**src/rtl/l2_norm_pkg.sv**
```systemverilog
// Shared definitions for the sum-of-squares datapath and the downstream norm stage.
//   L2_IN_W / L2_ACC_W / L2_VEC_LEN : default sample width, result width, vector length
//   sat_res_t                       : {ovf, sum} pair returned by sat_add
//   sat_add(acc, p, sticky, w)      : w-bit saturating add with sticky overflow
package l2_norm_pkg;

    localparam int unsigned L2_IN_W    = 8;
    localparam int unsigned L2_ACC_W   = 20;
    localparam int unsigned L2_VEC_LEN = 4;

    // Widest accumulator the helper supports; callers zero-extend into it.
    localparam int unsigned L2_MAX_W   = 64;

    typedef struct packed {
        logic                ovf;
        logic [L2_MAX_W-1:0] sum;
    } sat_res_t;

    // Adds p to acc at w+1 bits; a carry out of bit w-1, or an already set sticky
    // flag, pins the result to w ones and raises ovf.
    function automatic sat_res_t sat_add(input logic [L2_MAX_W-1:0] acc,
                                         input logic [L2_MAX_W-1:0] p,
                                         input logic                sticky,
                                         input int unsigned         w);
        sat_res_t          res;
        logic [L2_MAX_W:0] sum;
        logic [L2_MAX_W:0] lim;
        sum     = {1'b0, acc} + {1'b0, p};
        lim     = (L2_MAX_W+1)'(1) << w;
        res.ovf = sticky || (sum >= lim);
        res.sum = res.ovf ? L2_MAX_W'(lim - (L2_MAX_W+1)'(1)) : L2_MAX_W'(sum);
        return res;
    endfunction

endpackage

```
**src/rtl/l2_sat_accum.sv**
```systemverilog
// S3 of l2_norm_stream: saturating accumulator, element counter and result-load strobe.
//   clk, reset  : clock, async active-high reset
//   p, v2       : unsigned square and its valid from S2
//   hold        : downstream stall, freezes all state
//   clear       : synchronous abort of the partial vector
//   done_c      : a vector completes on this edge (load the output register)
//   res_c       : saturated running sum including p
//   res_ovf_c   : sticky overflow including p
module l2_sat_accum
    import l2_norm_pkg::*;
#(
    parameter int unsigned PW      = 16,
    parameter int unsigned ACC_W   = L2_ACC_W,
    parameter int unsigned VEC_LEN = L2_VEC_LEN
) (
    input  logic             clk,
    input  logic             reset,
    input  logic [PW-1:0]    p,
    input  logic             v2,
    input  logic             hold,
    input  logic             clear,
    output logic             done_c,
    output logic [ACC_W-1:0] res_c,
    output logic             res_ovf_c
);

    localparam int unsigned    CNT_W = (VEC_LEN > 1) ? $clog2(VEC_LEN) : 1;
    localparam logic [CNT_W-1:0] LAST = CNT_W'(VEC_LEN - 1);

    logic [ACC_W-1:0] acc;
    logic             ovf;
    logic [CNT_W-1:0] cnt;
    sat_res_t         r;
    logic             unused_hi;

    // Next accumulator value and completion strobe.
    always_comb begin
        r         = sat_add(L2_MAX_W'(acc), L2_MAX_W'(p), ovf, ACC_W);
        res_c     = r.sum[ACC_W-1:0];
        res_ovf_c = r.ovf;
        unused_hi = ^r.sum[L2_MAX_W-1:ACC_W];
        done_c    = v2 && !hold && !clear && (cnt == LAST);
    end

    // Accumulate each valid square; restart after the last element of a vector.
    always_ff @(posedge clk or posedge reset) begin
        if (reset) begin
            acc <= '0;
            ovf <= 1'b0;
            cnt <= '0;
        end else if (clear) begin
            acc <= '0;
            ovf <= 1'b0;
            cnt <= '0;
        end else if (v2 && !hold) begin
            if (cnt == LAST) begin
                acc <= '0;
                ovf <= 1'b0;
                cnt <= '0;
            end else begin
                acc <= res_c;
                ovf <= res_ovf_c;
                cnt <= cnt + CNT_W'(1);
            end
        end
    end

endmodule

```
**src/rtl/l2_norm_stream.sv**
```systemverilog
// Streaming sum of squares over VEC_LEN signed samples, saturated to ACC_W bits.
//   clk, reset           : clock, async active-high reset
//   a, valid_in, ready_in: sample input handshake (ready_in is combinational)
//   clear                : synchronous abort of the partial vector
//   f, overflow          : result and per-vector saturation flag
//   valid_out, ready_out : result output handshake
module l2_norm_stream
    import l2_norm_pkg::*;
#(
    parameter int unsigned IN_W    = L2_IN_W,
    parameter int unsigned ACC_W   = L2_ACC_W,
    parameter int unsigned VEC_LEN = L2_VEC_LEN
) (
    input  logic             clk,
    input  logic             reset,
    input  logic [IN_W-1:0]  a,
    input  logic             valid_in,
    output logic             ready_in,
    input  logic             clear,
    output logic [ACC_W-1:0] f,
    output logic             overflow,
    output logic             valid_out,
    input  logic             ready_out
);

    localparam int unsigned PW = 2 * IN_W;

    if (ACC_W < PW) begin : g_bad_acc_w
        $error("l2_norm_stream: ACC_W must be at least 2*IN_W");
    end
    if (ACC_W >= L2_MAX_W) begin : g_bad_acc_max
        $error("l2_norm_stream: ACC_W exceeds sat_add width");
    end
    if (VEC_LEN < 1) begin : g_bad_len
        $error("l2_norm_stream: VEC_LEN must be at least 1");
    end

    logic                   stall;
    logic                   accept;
    logic signed [IN_W-1:0] a1;
    logic                   v1;
    logic signed [PW-1:0]   a1_ext;
    logic [PW-1:0]          sq;
    logic [PW-1:0]          p2;
    logic                   v2;
    logic                   done_c;
    logic [ACC_W-1:0]       res_c;
    logic                   res_ovf_c;

    assign stall    = valid_out && !ready_out;
    assign ready_in = !stall;
    assign accept   = valid_in && ready_in && !clear;

    // Sign-extend before squaring; the square of the most negative sample fits in PW bits.
    assign a1_ext = PW'(a1);
    assign sq     = a1_ext * a1_ext;

    // S1: sample capture.
    always_ff @(posedge clk or posedge reset) begin
        if (reset) begin
            a1 <= '0;
            v1 <= 1'b0;
        end else if (clear) begin
            v1 <= 1'b0;
        end else if (!stall) begin
            v1 <= accept;
            if (accept) begin
                a1 <= a;
            end
        end
    end

    // S2: registered square.
    always_ff @(posedge clk or posedge reset) begin
        if (reset) begin
            p2 <= '0;
            v2 <= 1'b0;
        end else if (clear) begin
            v2 <= 1'b0;
        end else if (!stall) begin
            p2 <= sq;
            v2 <= v1;
        end
    end

    l2_sat_accum #(
        .PW      (PW),
        .ACC_W   (ACC_W),
        .VEC_LEN (VEC_LEN)
    ) u_accum (
        .clk       (clk),
        .reset     (reset),
        .p         (p2),
        .v2        (v2),
        .hold      (stall),
        .clear     (clear),
        .done_c    (done_c),
        .res_c     (res_c),
        .res_ovf_c (res_ovf_c)
    );

    // Output register: a new result wins over a same-cycle transfer.
    always_ff @(posedge clk or posedge reset) begin
        if (reset) begin
            f         <= '0;
            overflow  <= 1'b0;
            valid_out <= 1'b0;
        end else if (done_c) begin
            f         <= res_c;
            overflow  <= res_ovf_c;
            valid_out <= 1'b1;
        end else if (valid_out && ready_out) begin
            valid_out <= 1'b0;
        end
    end

endmodule

```
**config.mk**
```make
export PLATFORM = asap7
export DESIGN_NAME = l2_norm_stream
export DESIGN_NICKNAME = d
export VERILOG_FILES = /design/src/rtl/l2_norm_pkg.sv /design/src/rtl/l2_sat_accum.sv /design/src/rtl/l2_norm_stream.sv
export SDC_FILE = /design/constraint.sdc
export NUM_CORES = 1
export LEC_CHECK = 0
export BUFFER_PORTS_ARGS = -buffer_cell BUFx2_ASAP7_75t_R
export CORE_ASPECT_RATIO = 0.5
export CORE_MARGIN = 2.5
export CORE_UTILIZATION = 55
export CORNER = WC
export DETAILED_ROUTE_END_ITERATION = 10
export PLACE_DENSITY = 0.75
export SLEW_MARGIN = 20
export SYNTH_ARGS = -nofsm -noshare
export SYNTH_HDL_FRONTEND = slang
export SYNTH_HIERARCHICAL = 1
export SYNTH_MINIMUM_KEEP_SIZE = 0
export SYNTH_SLANG_ARGS = --single-unit
```
**constraint.sdc**
```tcl
# times in ps, capacitances in fF
create_clock -name clk -period 1306 [get_ports clk]
set_input_delay 130.6 -clock clk [delete_from_list [all_inputs] [get_ports clk]]
set_output_delay 130.6 -clock clk [all_outputs]
set_load 0.5 [all_outputs]
```
Yosys cells after proc, flatten, opt, wreduce, memory -nomap -nowiden
Cells that the tools add are included.
{"block": "op_classes", "n_addsub": 2, "eq_ne": 2, "div": 0, "reduce_logical": 15, "order_cmp": 1, "mux": 16, "n_mul": 1, "bitwise": 2, "n_shift": 0}
{"op": "$mux W20", "n": 4}
{"op": "$add A20 B16 Y21", "n": 1}
{"op": "$ge A21 B21 Y1 const B", "n": 1}
{"op": "$mul A8 B8 Y16", "n": 1}
{"op": "$mux W1", "n": 9}
{"op": "$logic_and A1 B1 Y1", "n": 7}
{"op": "$mux W2", "n": 3}
{"op": "$reduce_bool A2 Y1", "n": 2}
{"op": "$logic_not A1 Y1", "n": 3}
{"op": "$reduce_and A3 Y1", "n": 1}
{"op": "$add A2 B1 Y2 const B", "n": 1}
{"op": "$eq A2 B2 Y1 const B", "n": 1}
{"op": "$ne A2 B2 Y1 const B", "n": 1}
{"op": "$not A1 Y1", "n": 2}
{"op": "$reduce_and A2 Y1", "n": 1}
{"op": "$logic_or A1 B1 Y1", "n": 1}
{"block": "totals", "latchBits": 0, "word_cells": 49, "reg_bits": 71, "n_memories": 0, "mem_bits_rw": 0, "rom_bits": 0, "output_inout_bits": 23}

Longest topological paths before layout
Gate-level depths: netlist (run 1).
{"block": "depth", "ltp_word": 7, "ltp_mapped": 17}

Modules after synthesis
Netlist (run 1), hierarchy kept.
{"module": "l2_norm_stream", "instances": 1, "seq_area_each_um2": 17.438, "area_per_inst_um2": 57.154, "cells_per_inst": 454}
{"module": "l2_sat_accum", "instances": 1, "seq_area_each_um2": 8.719, "area_per_inst_um2": 38.929, "cells_per_inst": 309}

Least setup slack after synthesis (run 1)
Ideal clock, no wire load.
{"block": "synth_timing", "path_type": "flip-flop to flip-flop", "startpoint": "register a1[6]", "endpoint": "register p2[13]", "setup_slack_ps": 326.3, "t_required_ps": 1273.6, "period_less_slack_ps": 979.7, "path_stages_with_launch": 18, "path_buffers": 3, "arrival_time_ps": 947.3, "setup_ps": 32.4, "cell_sequence": "DFFASRHQNx1 > BUFx2 > OR2x2 > BUFx2 > INVx1 > FAx1 > INVx1 > FAx1 > INVx1 > FAx1 > INVx1 > FAx1 > XOR2x2 > AND2x2 > AND3x1 > AO211x2 > OA211x2 > BUFx6f"}
{"block": "synth_via", "elab_chain_cells": 1}
{"element": "start, declared", "line_no": "l2_norm_stream.sv:40", "rtl": "logic signed [IN_W-1:0] a1;"}
{"element": "start signal, assigned", "line_no": "l2_norm_stream.sv:61", "rtl": "a1 <= '0;"}
{"element": "start signal, assigned", "line_no": "l2_norm_stream.sv:68", "rtl": "a1 <= a;"}
{"element": "$mul A8 B8 Y16", "line_no": "l2_norm_stream.sv:56", "rtl": "assign sq = a1_ext * a1_ext;"}
{"element": "end signal, assigned", "line_no": "l2_norm_stream.sv:81", "rtl": "p2 <= sq;"}
{"element": "end, declared", "line_no": "l2_norm_stream.sv:44", "rtl": "logic [PW-1:0] p2;"}
No other way between the ends.
A chain may end at the register's enable or synchronous reset.

Final worst setup path (run 1)
{"block": "layout_timing", "startpoint": "register a1[7]", "endpoint": "register p2[14]"}
Same word-level chain as after synthesis.

==> out/qor.csv, run 1 <==
stage;metric;value;unit
placed_design;port_buffers;35;
sta;hold_violations;0;
pwr;power_density;3970;nW/um^2
route;drtAntennaViolNets;0;
sta;timing.final.crit_share;82.2;%
sta;fin_setup_tns;0;ps
clock_tree;clkSlewWorstSetupHoldPaths;37;ps
grt;grt_util_all_layers;6.06;%
route;post_drt_via_cell_ratio;7.12;
route;firstDrtPassIters;4;
grt;grt_pass1_vias;5620;
synth;async_flop_share;100;%
grt;grt_pass1_wl;2760;um
floorplanning;row_count;33;
worst_setup_path;arrival;1139;ps
route;route.detailed.drc;0;
synth;synth_common_cells;INVx1 (133), DFFASRHQNx1 (69), NAND2x1 (57), OA21x2 (57);
worst_setup_path;required;1372;ps
synth;ys_types;45;
clock_tree;cts_resized;0;
floorplanning;initial_core_util;57.9;%
route;drt_iter0_drc;133;
flow_run;maxCapViolCount;0;
route;wl_per_cell;1.86;um
worst_setup_path;worst_r2r_path_depth;14;
layout;antenna_cells;0;
sta;grt_setup_unrepaired;false;
synth;synth.most_common_cell;INVx1;
layout;areaGrowthSynthToFinish;6.24;%
clock_tree;cts_sinks;69;
placed_design;place.detailed.hpwl;1300;um
floorplanning;fp.coreArea;166;sq um
worst_hold_path;worstHoldEndpoint;a1[6]$_DFFE_PP0P_;
worst_hold_path;hp-start;a[6];
sta;finalMaxSlewViolations;0;
synth;seq_area_frac_synth;27.2;%
clock_tree;cts_hold_buf;0;
route;wirelength;1690;um
layout;design_area;102;sq um
clock_tree;cts_setup_buffers;0;
sta;fmax;931;MHz
clock_tree;insertion_delay;95;ps
worst_setup_path;ff2ff_setup_slack;232;ps
floorplanning;num_io_pins;36;
worst_setup_path;critPathKind;register to register;
pwr;peakVddDrop;0.00236;V
layout;final_core_utilization;61.5;%
floorplanning;die_y;14.3;um
synth;synth_area_leader_cell;DFFASRHQNx1;
clock_tree;cts_max_level;3;
floorplanning;die_area;340;sq um
synth;ys.flop_type;DFFASRHQNx1;
synth;synth-seq-cells;69;
clock_tree;cts_tree;built;
floorplanning;die_w;23.7;um
worst_setup_path;endpoint_kind;register;
worst_hold_path;hold_class;primary input to register;
sta;finalCriticalPeriod;1074;ps
synth;netlist_area;96.1;sq um
placed_design;gp_congestion;0.558;
worst_hold_path;min_path_cells;2;
pwr;power.leakage;1.02;uW
synth;yosysTopAreaCellShare;27.2;%
synth;syn_inst;763;
route;vias;6479;
synth;yosys_warnings;33;
worst_setup_path;critPathLaunchType;register;
layout;fin_nets;877;
status;status;finished clean;
worst_setup_path;r2r-start;a1[7]$_DFFE_PP0P_;
sta;skew;7.03;ps
synth;synth.area.top_cells;DFFASRHQNx1 (27%), XNOR2x2 (7.7%), INVx1 (6.1%);
synth;syn_avg_cell_area;0.126;sq um
sta;worstMarginPinSlew;233;ps
sta;slew_headroom;27.1;%
grt;grt_max_degree;35;
sta;setup_viol;0;
clock_tree;cts_buffer_depth;2;
worst_setup_path;crit_fanout;15;
placed_design;dpl_cell_area;100;sq um
layout;drive_gt1_share;35.2;%
worst_setup_path;reg2reg_to;p2[14]$_DFFE_PP0P_;
clock_tree;cts_inserted_buffers;9;
clock_tree;root_buffer;BUFx4;
grt;grt.overflow.total;0;
-- worst max-delay path by stage --
| stage | endpoint | slack (ps) | startpoint |
|---|---|---|---|
| global route | p2[14]$_DFFE_PP0P_ | 182 | a1[7]$_DFFE_PP0P_ |
| CTS | p2[14]$_DFFE_PP0P_ | 236 | a1[7]$_DFFE_PP0P_ |
| finish | p2[14]$_DFFE_PP0P_ | 232 | a1[7]$_DFFE_PP0P_ |
| detailed placement | p2[13]$_DFFE_PP0P_ | 239 | a1[7]$_DFFE_PP0P_ |
| floorplan | p2[13]$_DFFE_PP0P_ | 326 | a1[6]$_DFFE_PP0P_ |
| global placement | p2[13]$_DFFE_PP0P_ | 262 | a1[7]$_DFFE_PP0P_ |
-- registers in the layout, summed over array words and instances, names as in the netlist --
signal,count
u_accum/cnt,2
v1,1
p2,14
valid_out,1
v2,1
overflow,1
u_accum/acc,20
a1,8
u_accum/ovf,1
f,20
-- placed cells by master (no fill, tap or decap), types with 5 or more instances in the layout --
cell type,instances
OAI22x1,13
DFFASRHQNx1,69
AND2x2,39
MAJx2,7
NAND2x1,57
AO21x1,46
TIEHIx1,69
XNOR2x2,46
NOR2x1,20
BUFx2,40
OA211x2,11
AOI211x1,5
OR2x2,32
AOI21x1,18
AND3x1,14
OAI21x1,9
NOR3x1,5
TIELOx1,6
AO32x1,15
AO22x1,14
BUFx4,9
XOR2x2,24
OR3x1,15
INVx1,131
OA21x2,57
FAx1,25
-- metrics by stage --
| step | total power (uW) | std cells | hold WS [ps] | setup slack, ps |
|---|---|---|---|---|
| 5_1_grt | 423 | 910 | 55.2 | 182 |
| 4_1_cts | 406 | 910 | 59.2 | 236 |
| 2_1_floorplan | 353 | 835 | 79.1 | 326 |
| 3_3_place_gp | 364 | 894 | 82.8 | 262 |
| 3_5_place_dp | 370 | 894 | 84.7 | 239 |
| 6_report | 405 | 910 | 64.6 | 232 |
-- cell families after synthesis --
family | count (synthesis) | synth area share [%]
other cells | 3 | 0.137
xor+xnor | 74 | 12.4
fa+ha+maj | 32 | 6.27
buf+inv | 183 | 10.3
flops | 69 | 27.2
compound gates | 213 | 25.9
simple gates | 189 | 17.8
-- power breakdown --
group / leakage [uW] / switching (uW) / total, uW / internal [uW]
Sequential: 0.144 / 7.88 / 52.6 / 44.6
Clock: 0.0319 / 18.7 / 36.7 / 17.9
Combinational: 0.841 / 149 / 316 / 166
Total: 1.02 / 176 / 405 / 228
-- per-layer routing --
metal  GRT usage, %  share of wire (%)  wire (um)  vias to the layer above
M7                0                  0          0                        -
M6                0                  0          0                        0
M5             1.43                2.2         37                        0
M4             1.45                8.4        142                       35
M3             11.7                 48        806                      312
M2             14.9                 42        703                     3628
M1                -                  -          -                     2504
-- layout make-up --
| class | count | area (sq um) |
|---|---|---|
| Clock buffer | 12 | 1.50 |
| Clock inverter | 4 | 0.335 |
| Fill cell | 915 | 63.9 |
| Inverter | 136 | 6.04 |
| Multi-Input combinational cell | 508 | 59.9 |
| Sequential cell | 69 | 26.2 |
| Tap cell | 66 | 1.92 |
| Tie cell | 75 | 3.28 |
| Timing Repair Buffer | 40 | 2.92 |
-- worst max-delay path: stages (launching register included) --
cell and delay [ps]:
DFFASRHQNx1 166, INVx1 106, AND2x2 65, FAx1 83, INVx1 30, FAx1 63
INVx1 30, FAx1 58, INVx1 27, FAx1 172, OA211x2 112, AOI21x1 31
AO31x2 39, AO21x1 27, AND3x1 36
(Power assumes the default switching activity.)
==> run 2: changes to the inputs <==
clock period = 1025 ps   (was 1306 ps; I/O delays follow)
==> run 2 against run 1 <==
  * Clock power is 28% higher
  * Combinational power rose by 32%
  * Non-clock buffer count increased by 16
  * Routed wire length decreased by 0.30%
  * Global-route usage is essentially flat
  * Setup slack worse by 180 ps
  * Fmax up 10%
  * Worst hold slack lost 28 ps
  * Clock-buffer cell count stayed put
  * Core utilization rose by 0.75 points
==> out/qor.csv, run 2 (synthesis results as in run 1) <==
stage;metric;value;unit
status;status;finished clean;
sta;worstMarginPinSlew;219;ps
worst_setup_path;required;1090;ps
worst_setup_path;crit_fanout;10;
clock_tree;cts_hold_buf;0;
layout;areaGrowthSynthToFinish;7.53;%
placed_design;gp_congestion;0.560;
pwr;comb_power_share;79.0;%
grt;grt_max_degree;27;
pwr;peakVddDrop;0.00304;V
route;wirelength;1680;um
placed_design;port_buffers;35;
worst_setup_path;endpoint_kind;register;
sta;hold_violations;0;
route;drt_iter0_drc;159;
grt;grt.overflow.total;0;
route;wl_per_cell;1.82;um
worst_hold_path;hold_class;primary input to register;
pwr;switching_share;42.9;%
route;firstDrtPassIters;4;
floorplanning;die_area;340;sq um
clock_tree;cts_inserted_buffers;9;
flow_run;maxCapViolCount;0;
sta;setup_viol;0;
route;post_drt_via_cell_ratio;7.05;
clock_tree;root_buffer;BUFx4;
grt;grt_util_all_layers;6.03;%
sta;finalCriticalPeriod;975;ps
floorplanning;num_io_pins;36;
clock_tree;cts_max_level;3;
layout;layout_common_cells;INVx1 (131), DFFASRHQNx1 (69), TIEHIx1 (69);
sta;postLayoutSetupSlackWorst;49.5;ps
clock_tree;cts_buffer_depth;2;
grt;grt_pass1_vias;5779;
layout;fin_nets;893;
route;vias;6532;
clock_tree;cts_tree;built;
layout;antenna_cells;0;
floorplanning;fp.coreArea;166;sq um
route;drtAntennaViolNets;0;
layout;drive_gt1_share;36.4;%
pwr;seq_power_share;12.1;%
clock_tree;clkSlewWorstSetupHoldPaths;37;ps
grt;grt_pass1_wl;2790;um
floorplanning;row_count;33;
floorplanning;die_w;23.7;um
worst_setup_path;critPathLaunchType;register;
floorplanning;die_y;14.3;um
placed_design;dpl_cell_area;101;sq um
pwr;power_density;5110;nW/um^2
pwr;internal-power;301;uW
clock_tree;insertion_delay;94;ps
pwr;p_clk_share;8.9;%
layout;top_regs;f (20), u_accum/acc (20), p2 (14);
sta;skew;7.64;ps
layout;final_common_cell;INVx1;
sta;grt_setup_unrepaired;false;
sta;timing.final.crit_share;95.2;%
worst_setup_path;critPathKind;register to register;
sta;fin_setup_tns;0;ps
route;route.detailed.drc;0;
pwr;net-switching-power;227;uW
sta;slew_headroom;31.4;%
sta;finalMaxSlewViolations;0;
sta;fmax;1030;MHz
placed_design;place_ws;32.0;ps
worst_setup_path;arrival;1041;ps
floorplanning;initial_core_util;57.9;%
placed_design;place.detailed.hpwl;1330;um
pwr;power.leakage;1.04;uW
clock_tree;cts_sinks;69;
layout;design_area;103;sq um
run 2: changes by cell type in the layout (fill, tap and decap cells not counted):
cell / delta
BUFx3: +2
BUFx2: +13
BUFx5: +1
run 2: power groups by stage:
stage               registers [uW]  logic, uW  clock network (uW)
global route                  64.2        439                49.8
floorplan                     63.3        386                   0
global placement              64.8        400                   0
finish                        63.7        418                47.0
detailed placement            65.0        406                   0
CTS                           63.7        407                47.6
run 2: worst paths after layout:
check	start	end	slack, ps	cells past startpoint
setup / recovery	a1[7]$_DFFE_PP0P_	p2[13]$_DFFE_PP0P_	50	12
hold / removal	a[5]	a1[5]$_DFFE_PP0P_	37	2
setup reg to reg	a1[7]$_DFFE_PP0P_	p2[13]$_DFFE_PP0P_	50	12
hold reg to reg	p2[3]$_DFFE_PP0P_	p2[3]$_DFFE_PP0P_	84	1
max in group asynchronous	reset	p2[3]$_DFFE_PP0P_	818	3
min in group asynchronous	reset	f[4]$_DFFE_PP0P_	37	2
run 2: final cells by class:
| cell class | instances | area (sq um) |
|---|---|---|
| tie | 75 | 3.28 |
| multi-input combinational | 508 | 59.9 |
| timing repair buffer | 56 | 4.16 |
| clock inverter | 4 | 0.335 |
| clock buffer | 12 | 1.50 |
| tap | 66 | 1.92 |
| sequential | 69 | 26.2 |
| inverter | 136 | 6.04 |
| fill | 906 | 62.7 |
run 2: metal layers:
metal | GRT usage (%) | wire length [um]
M2 | 14.8 | 690
M3 | 11.7 | 821
M4 | 1.52 | 144
M5 | 1.10 | 28
M6 | 0 | 0
M7 | 0 | 0
run 2: worst max-delay path, stage by stage (launching register included):
cell	delay, ps
DFFASRHQNx1	138
INVx1	75
AND2x2	56
FAx1	47
FAx1	119
FAx1	83
INVx1	29
FAx1	177
OR3x1	68
NAND2x1	17
AO32x1	57
AO211x2	42
OA211x2	38
run 2: through the flow:
| stage | util [%] | std cells | hold WS (ps) | power (uW) |
|---|---|---|---|---|
| 3_3_place_gp | 60.9 | 906 | 82.9 | 465 |
| 5_1_grt | 62.2 | 926 | 30.2 | 553 |
| 4_1_cts | 62.0 | 922 | 34.0 | 518 |
| 3_5_place_dp | 60.9 | 906 | 85.5 | 471 |
| 2_1_floorplan | - | 835 | 79.1 | 449 |
| 6_report | 62.2 | 926 | 36.5 | 528 |
run 2: timing repair:
action | 4_1_cts | 5_1_grt
setup buffers | 0 | 4
gates resized for setup | 0 | 0
endpoints found under the setup margin | 0 | 3
==> run 3: changes to the inputs <==
SYNTH_HIERARCHICAL = not set   (was 1)
SYNTH_MINIMUM_KEEP_SIZE = not set   (was 0)
clock period = 1090 ps   (was 1025 ps; I/O delays follow)
==> run 3 against run 2 <==
  * Combinational power is 24% lower
  * Critical path depth is 3 higher
  * Synthesized area is 13% lower
  * First-iteration DRC count down 42%
  * Largest cell class unchanged
  * Largest power group unchanged
==> out/qor.csv, run 3 <==
stage;metric;value;unit
synth;synth.most_common_cell;INVx1;
layout;final_core_utilization;62.1;%
clock_tree;insertion_delay;94;ps
route;wirelength;1480;um
route;drt_iter0_drc;93;
route;route.detailed.drc;0;
synth;syn_inst;619;
clock_tree;cts_hold_buf;0;
clock_tree;cts_buffer_depth;2;
layout;nFillCells;825;
grt;grt_pass1_vias;5114;
layout;final_common_cell;INVx1;
pwr;peakVddDrop;0.00213;V
clock_tree;cts_setup_buffers;0;
route;wl_per_cell;1.92;um
synth;synth-seq-cells;69;
placed_design;port_buffers;35;
clock_tree;clkSlewWorstSetupHoldPaths;37;ps
worst_hold_path;hold_class;primary input to register;
synth;yosys_warnings;1;
clock_tree;root_buffer;BUFx4;
synth;synth_common_cells;INVx1 (90), DFFASRHQNx1 (69), AO21x1 (49);
pwr;comb_power_share;74.1;%
sta;worstMarginPinSlew;238;ps
worst_setup_path;crit_fanout;5;
layout;antenna_cells;0;
floorplanning;initial_core_util;57.4;%
sta;hold_ws;44.4;ps
sta;setup_viol;0;
synth;ys.flop_type;DFFASRHQNx1;
sta;slew_headroom;25.5;%
synth;synth.area.top_cells;DFFASRHQNx1 (31%), XNOR2x2 (8.3%), FAx1 (6.1%);
pwr;net-switching-power;172;uW
pwr;seq_power_share;16.1;%
clock_tree;cts_max_level;3;
status;status;finished clean;
pwr;p_clk_share;9.7;%
clock_tree;cts_resized;0;
clock_tree;cts_tree;built;
worst_setup_path;required;1152;ps
layout;fin_nets;743;
clock_tree;cts_sinks;69;
worst_setup_path;endpoint_kind;register;
grt;grt_pass1_wl;2470;um
synth;syn_avg_cell_area;0.135;sq um
worst_setup_path;critPathKind;register to register;
floorplanning;die_y;13.7;um
pwr;power.leakage;0.897;uW
floorplanning;die_area;308;sq um
sta;grt_setup_unrepaired;false;
route;drtAntennaViolNets;0;
floorplanning;fp.coreArea;146;sq um
synth;ys_types;39;
synth;synth_area_leader_cell;DFFASRHQNx1;
layout;drive_gt1_share;36.1;%
grt;grt_util_all_layers;5.93;%
synth;netlist_area;83.6;sq um
synth;seq_area_frac_synth;31.3;%
sta;finalCriticalPeriod;994;ps
sta;fin_setup_tns;0;ps
flow_run;maxCapViolCount;0;
worst_setup_path;arrival;1056;ps
sta;fmax;1010;MHz
sta;skew;7.53;ps
pwr;power;430;uW
pwr;power_density;4760;nW/um^2
floorplanning;num_io_pins;36;
layout;top_regs;f (20), u_accum.acc (20), p2 (14);
route;post_drt_via_cell_ratio;7.10;
grt;grt.overflow.total;0;
grt;grt_max_degree;45;
clock_tree;cts_inserted_buffers;9;
sta;hold_violations;0;
layout;layout_common_cells;INVx1 (89), DFFASRHQNx1 (69), TIEHIx1 (69);
worst_setup_path;critPathLaunchType;register;
sta;timing.final.crit_share;91.2;%
sta;finalMaxSlewViolations;0;
layout;areaGrowthSynthToFinish;8.16;%
placed_design;gp_congestion;0.557;
synth;async_flop_share;100;%
placed_design;place.detailed.hpwl;1140;um
pwr;internal-power;258;uW
synth;yosysTopAreaCellShare;31.3;%
floorplanning;row_count;31;
pwr;switching_share;39.9;%
route;vias;5472;
floorplanning;die_w;22.4;um
route;firstDrtPassIters;4;
## run 3: critical path, stage by stage, from the launching register on
cell and delay [ps]:
DFFASRHQNx1 116, AND2x2 48, FAx1 80, INVx1 32
FAx1 66, INVx1 29, FAx1 67, INVx1 31
FAx1 182, MAJx2 71, MAJx2 47, MAJx2 45
MAJx2 47, MAJx2 47, OAI21x1 13, AO32x1 39
## run 3: layer usage
metal | wire length, um | track usage [%]
M5 | 27 | 1.19
M2 | 638 | 14.8
M7 | 0 | 0
M6 | 0 | 0
M4 | 116 | 1.49
M3 | 701 | 11.3
## run 3: worst paths after layout
| kind | start | to | slack, ps | cells past startpoint |
|---|---|---|---|---|
| max | a1[1]$_DFFE_PP0P_ | p2[14]$_DFFE_PP0P_ | 96 | 15 |
| min | a[1] | a1[1]$_DFFE_PP0P_ | 44 | 2 |
| max reg2reg | a1[1]$_DFFE_PP0P_ | p2[14]$_DFFE_PP0P_ | 96 | 15 |
| min reg2reg | f[16]$_DFFE_PP0P_ | f[16]$_DFFE_PP0P_ | 83 | 1 |
| max in group asynchronous | reset | u_accum.acc[14]$_DFFE_PP0P_ | 837 | 3 |
| min in group asynchronous | reset | a1[6]$_DFFE_PP0P_ | 57 | 2 |
## run 3: logic make-up after synthesis
family	count (synthesis)	synth area share [%]
compound gates	169	23.0
simple gates	132	14.2
buf+inv	130	8.43
flops	69	31.3
xor+xnor	66	12.7
fa+ha+maj	52	10.3
other cells	1	0.0523
## run 3: power by group through the flow
stage	combinational (uW)	clock, uW	sequential (uW)
floorplan	303	0	65.8
global placement	316	0	70.5
detailed placement	320	0	70.7
CTS	320	42.7	69.4
global route	334	44.3	70.3
finish	319	41.9	69.4
## run 3: stage by stage
step / cell area, sq um / cells / worst slack, ps
after floorplan: 86.5 / 687 / 49.9
after global placement: 88.7 / 756 / 125
after CTS: 90.4 / 771 / 101
after global routing: 90.4 / 771 / 66.0
after detailed placement: 88.7 / 756 / 107
final: 90.4 / 771 / 95.6
## run 3: layout make-up
| class | count | area (sq um) | share of cell area [%] |
|---|---|---|---|
| tap | 62 | 1.81 | 2.00 |
| sequential | 69 | 26.2 | 28.9 |
| inverter | 90 | 3.97 | 4.39 |
| tie | 69 | 3.02 | 3.34 |
| multi-input combinational | 419 | 50.3 | 55.7 |
| clock inverter | 4 | 0.365 | 0.403 |
| clock buffer | 11 | 1.33 | 1.47 |
| timing repair buffer | 47 | 3.43 | 3.79 |
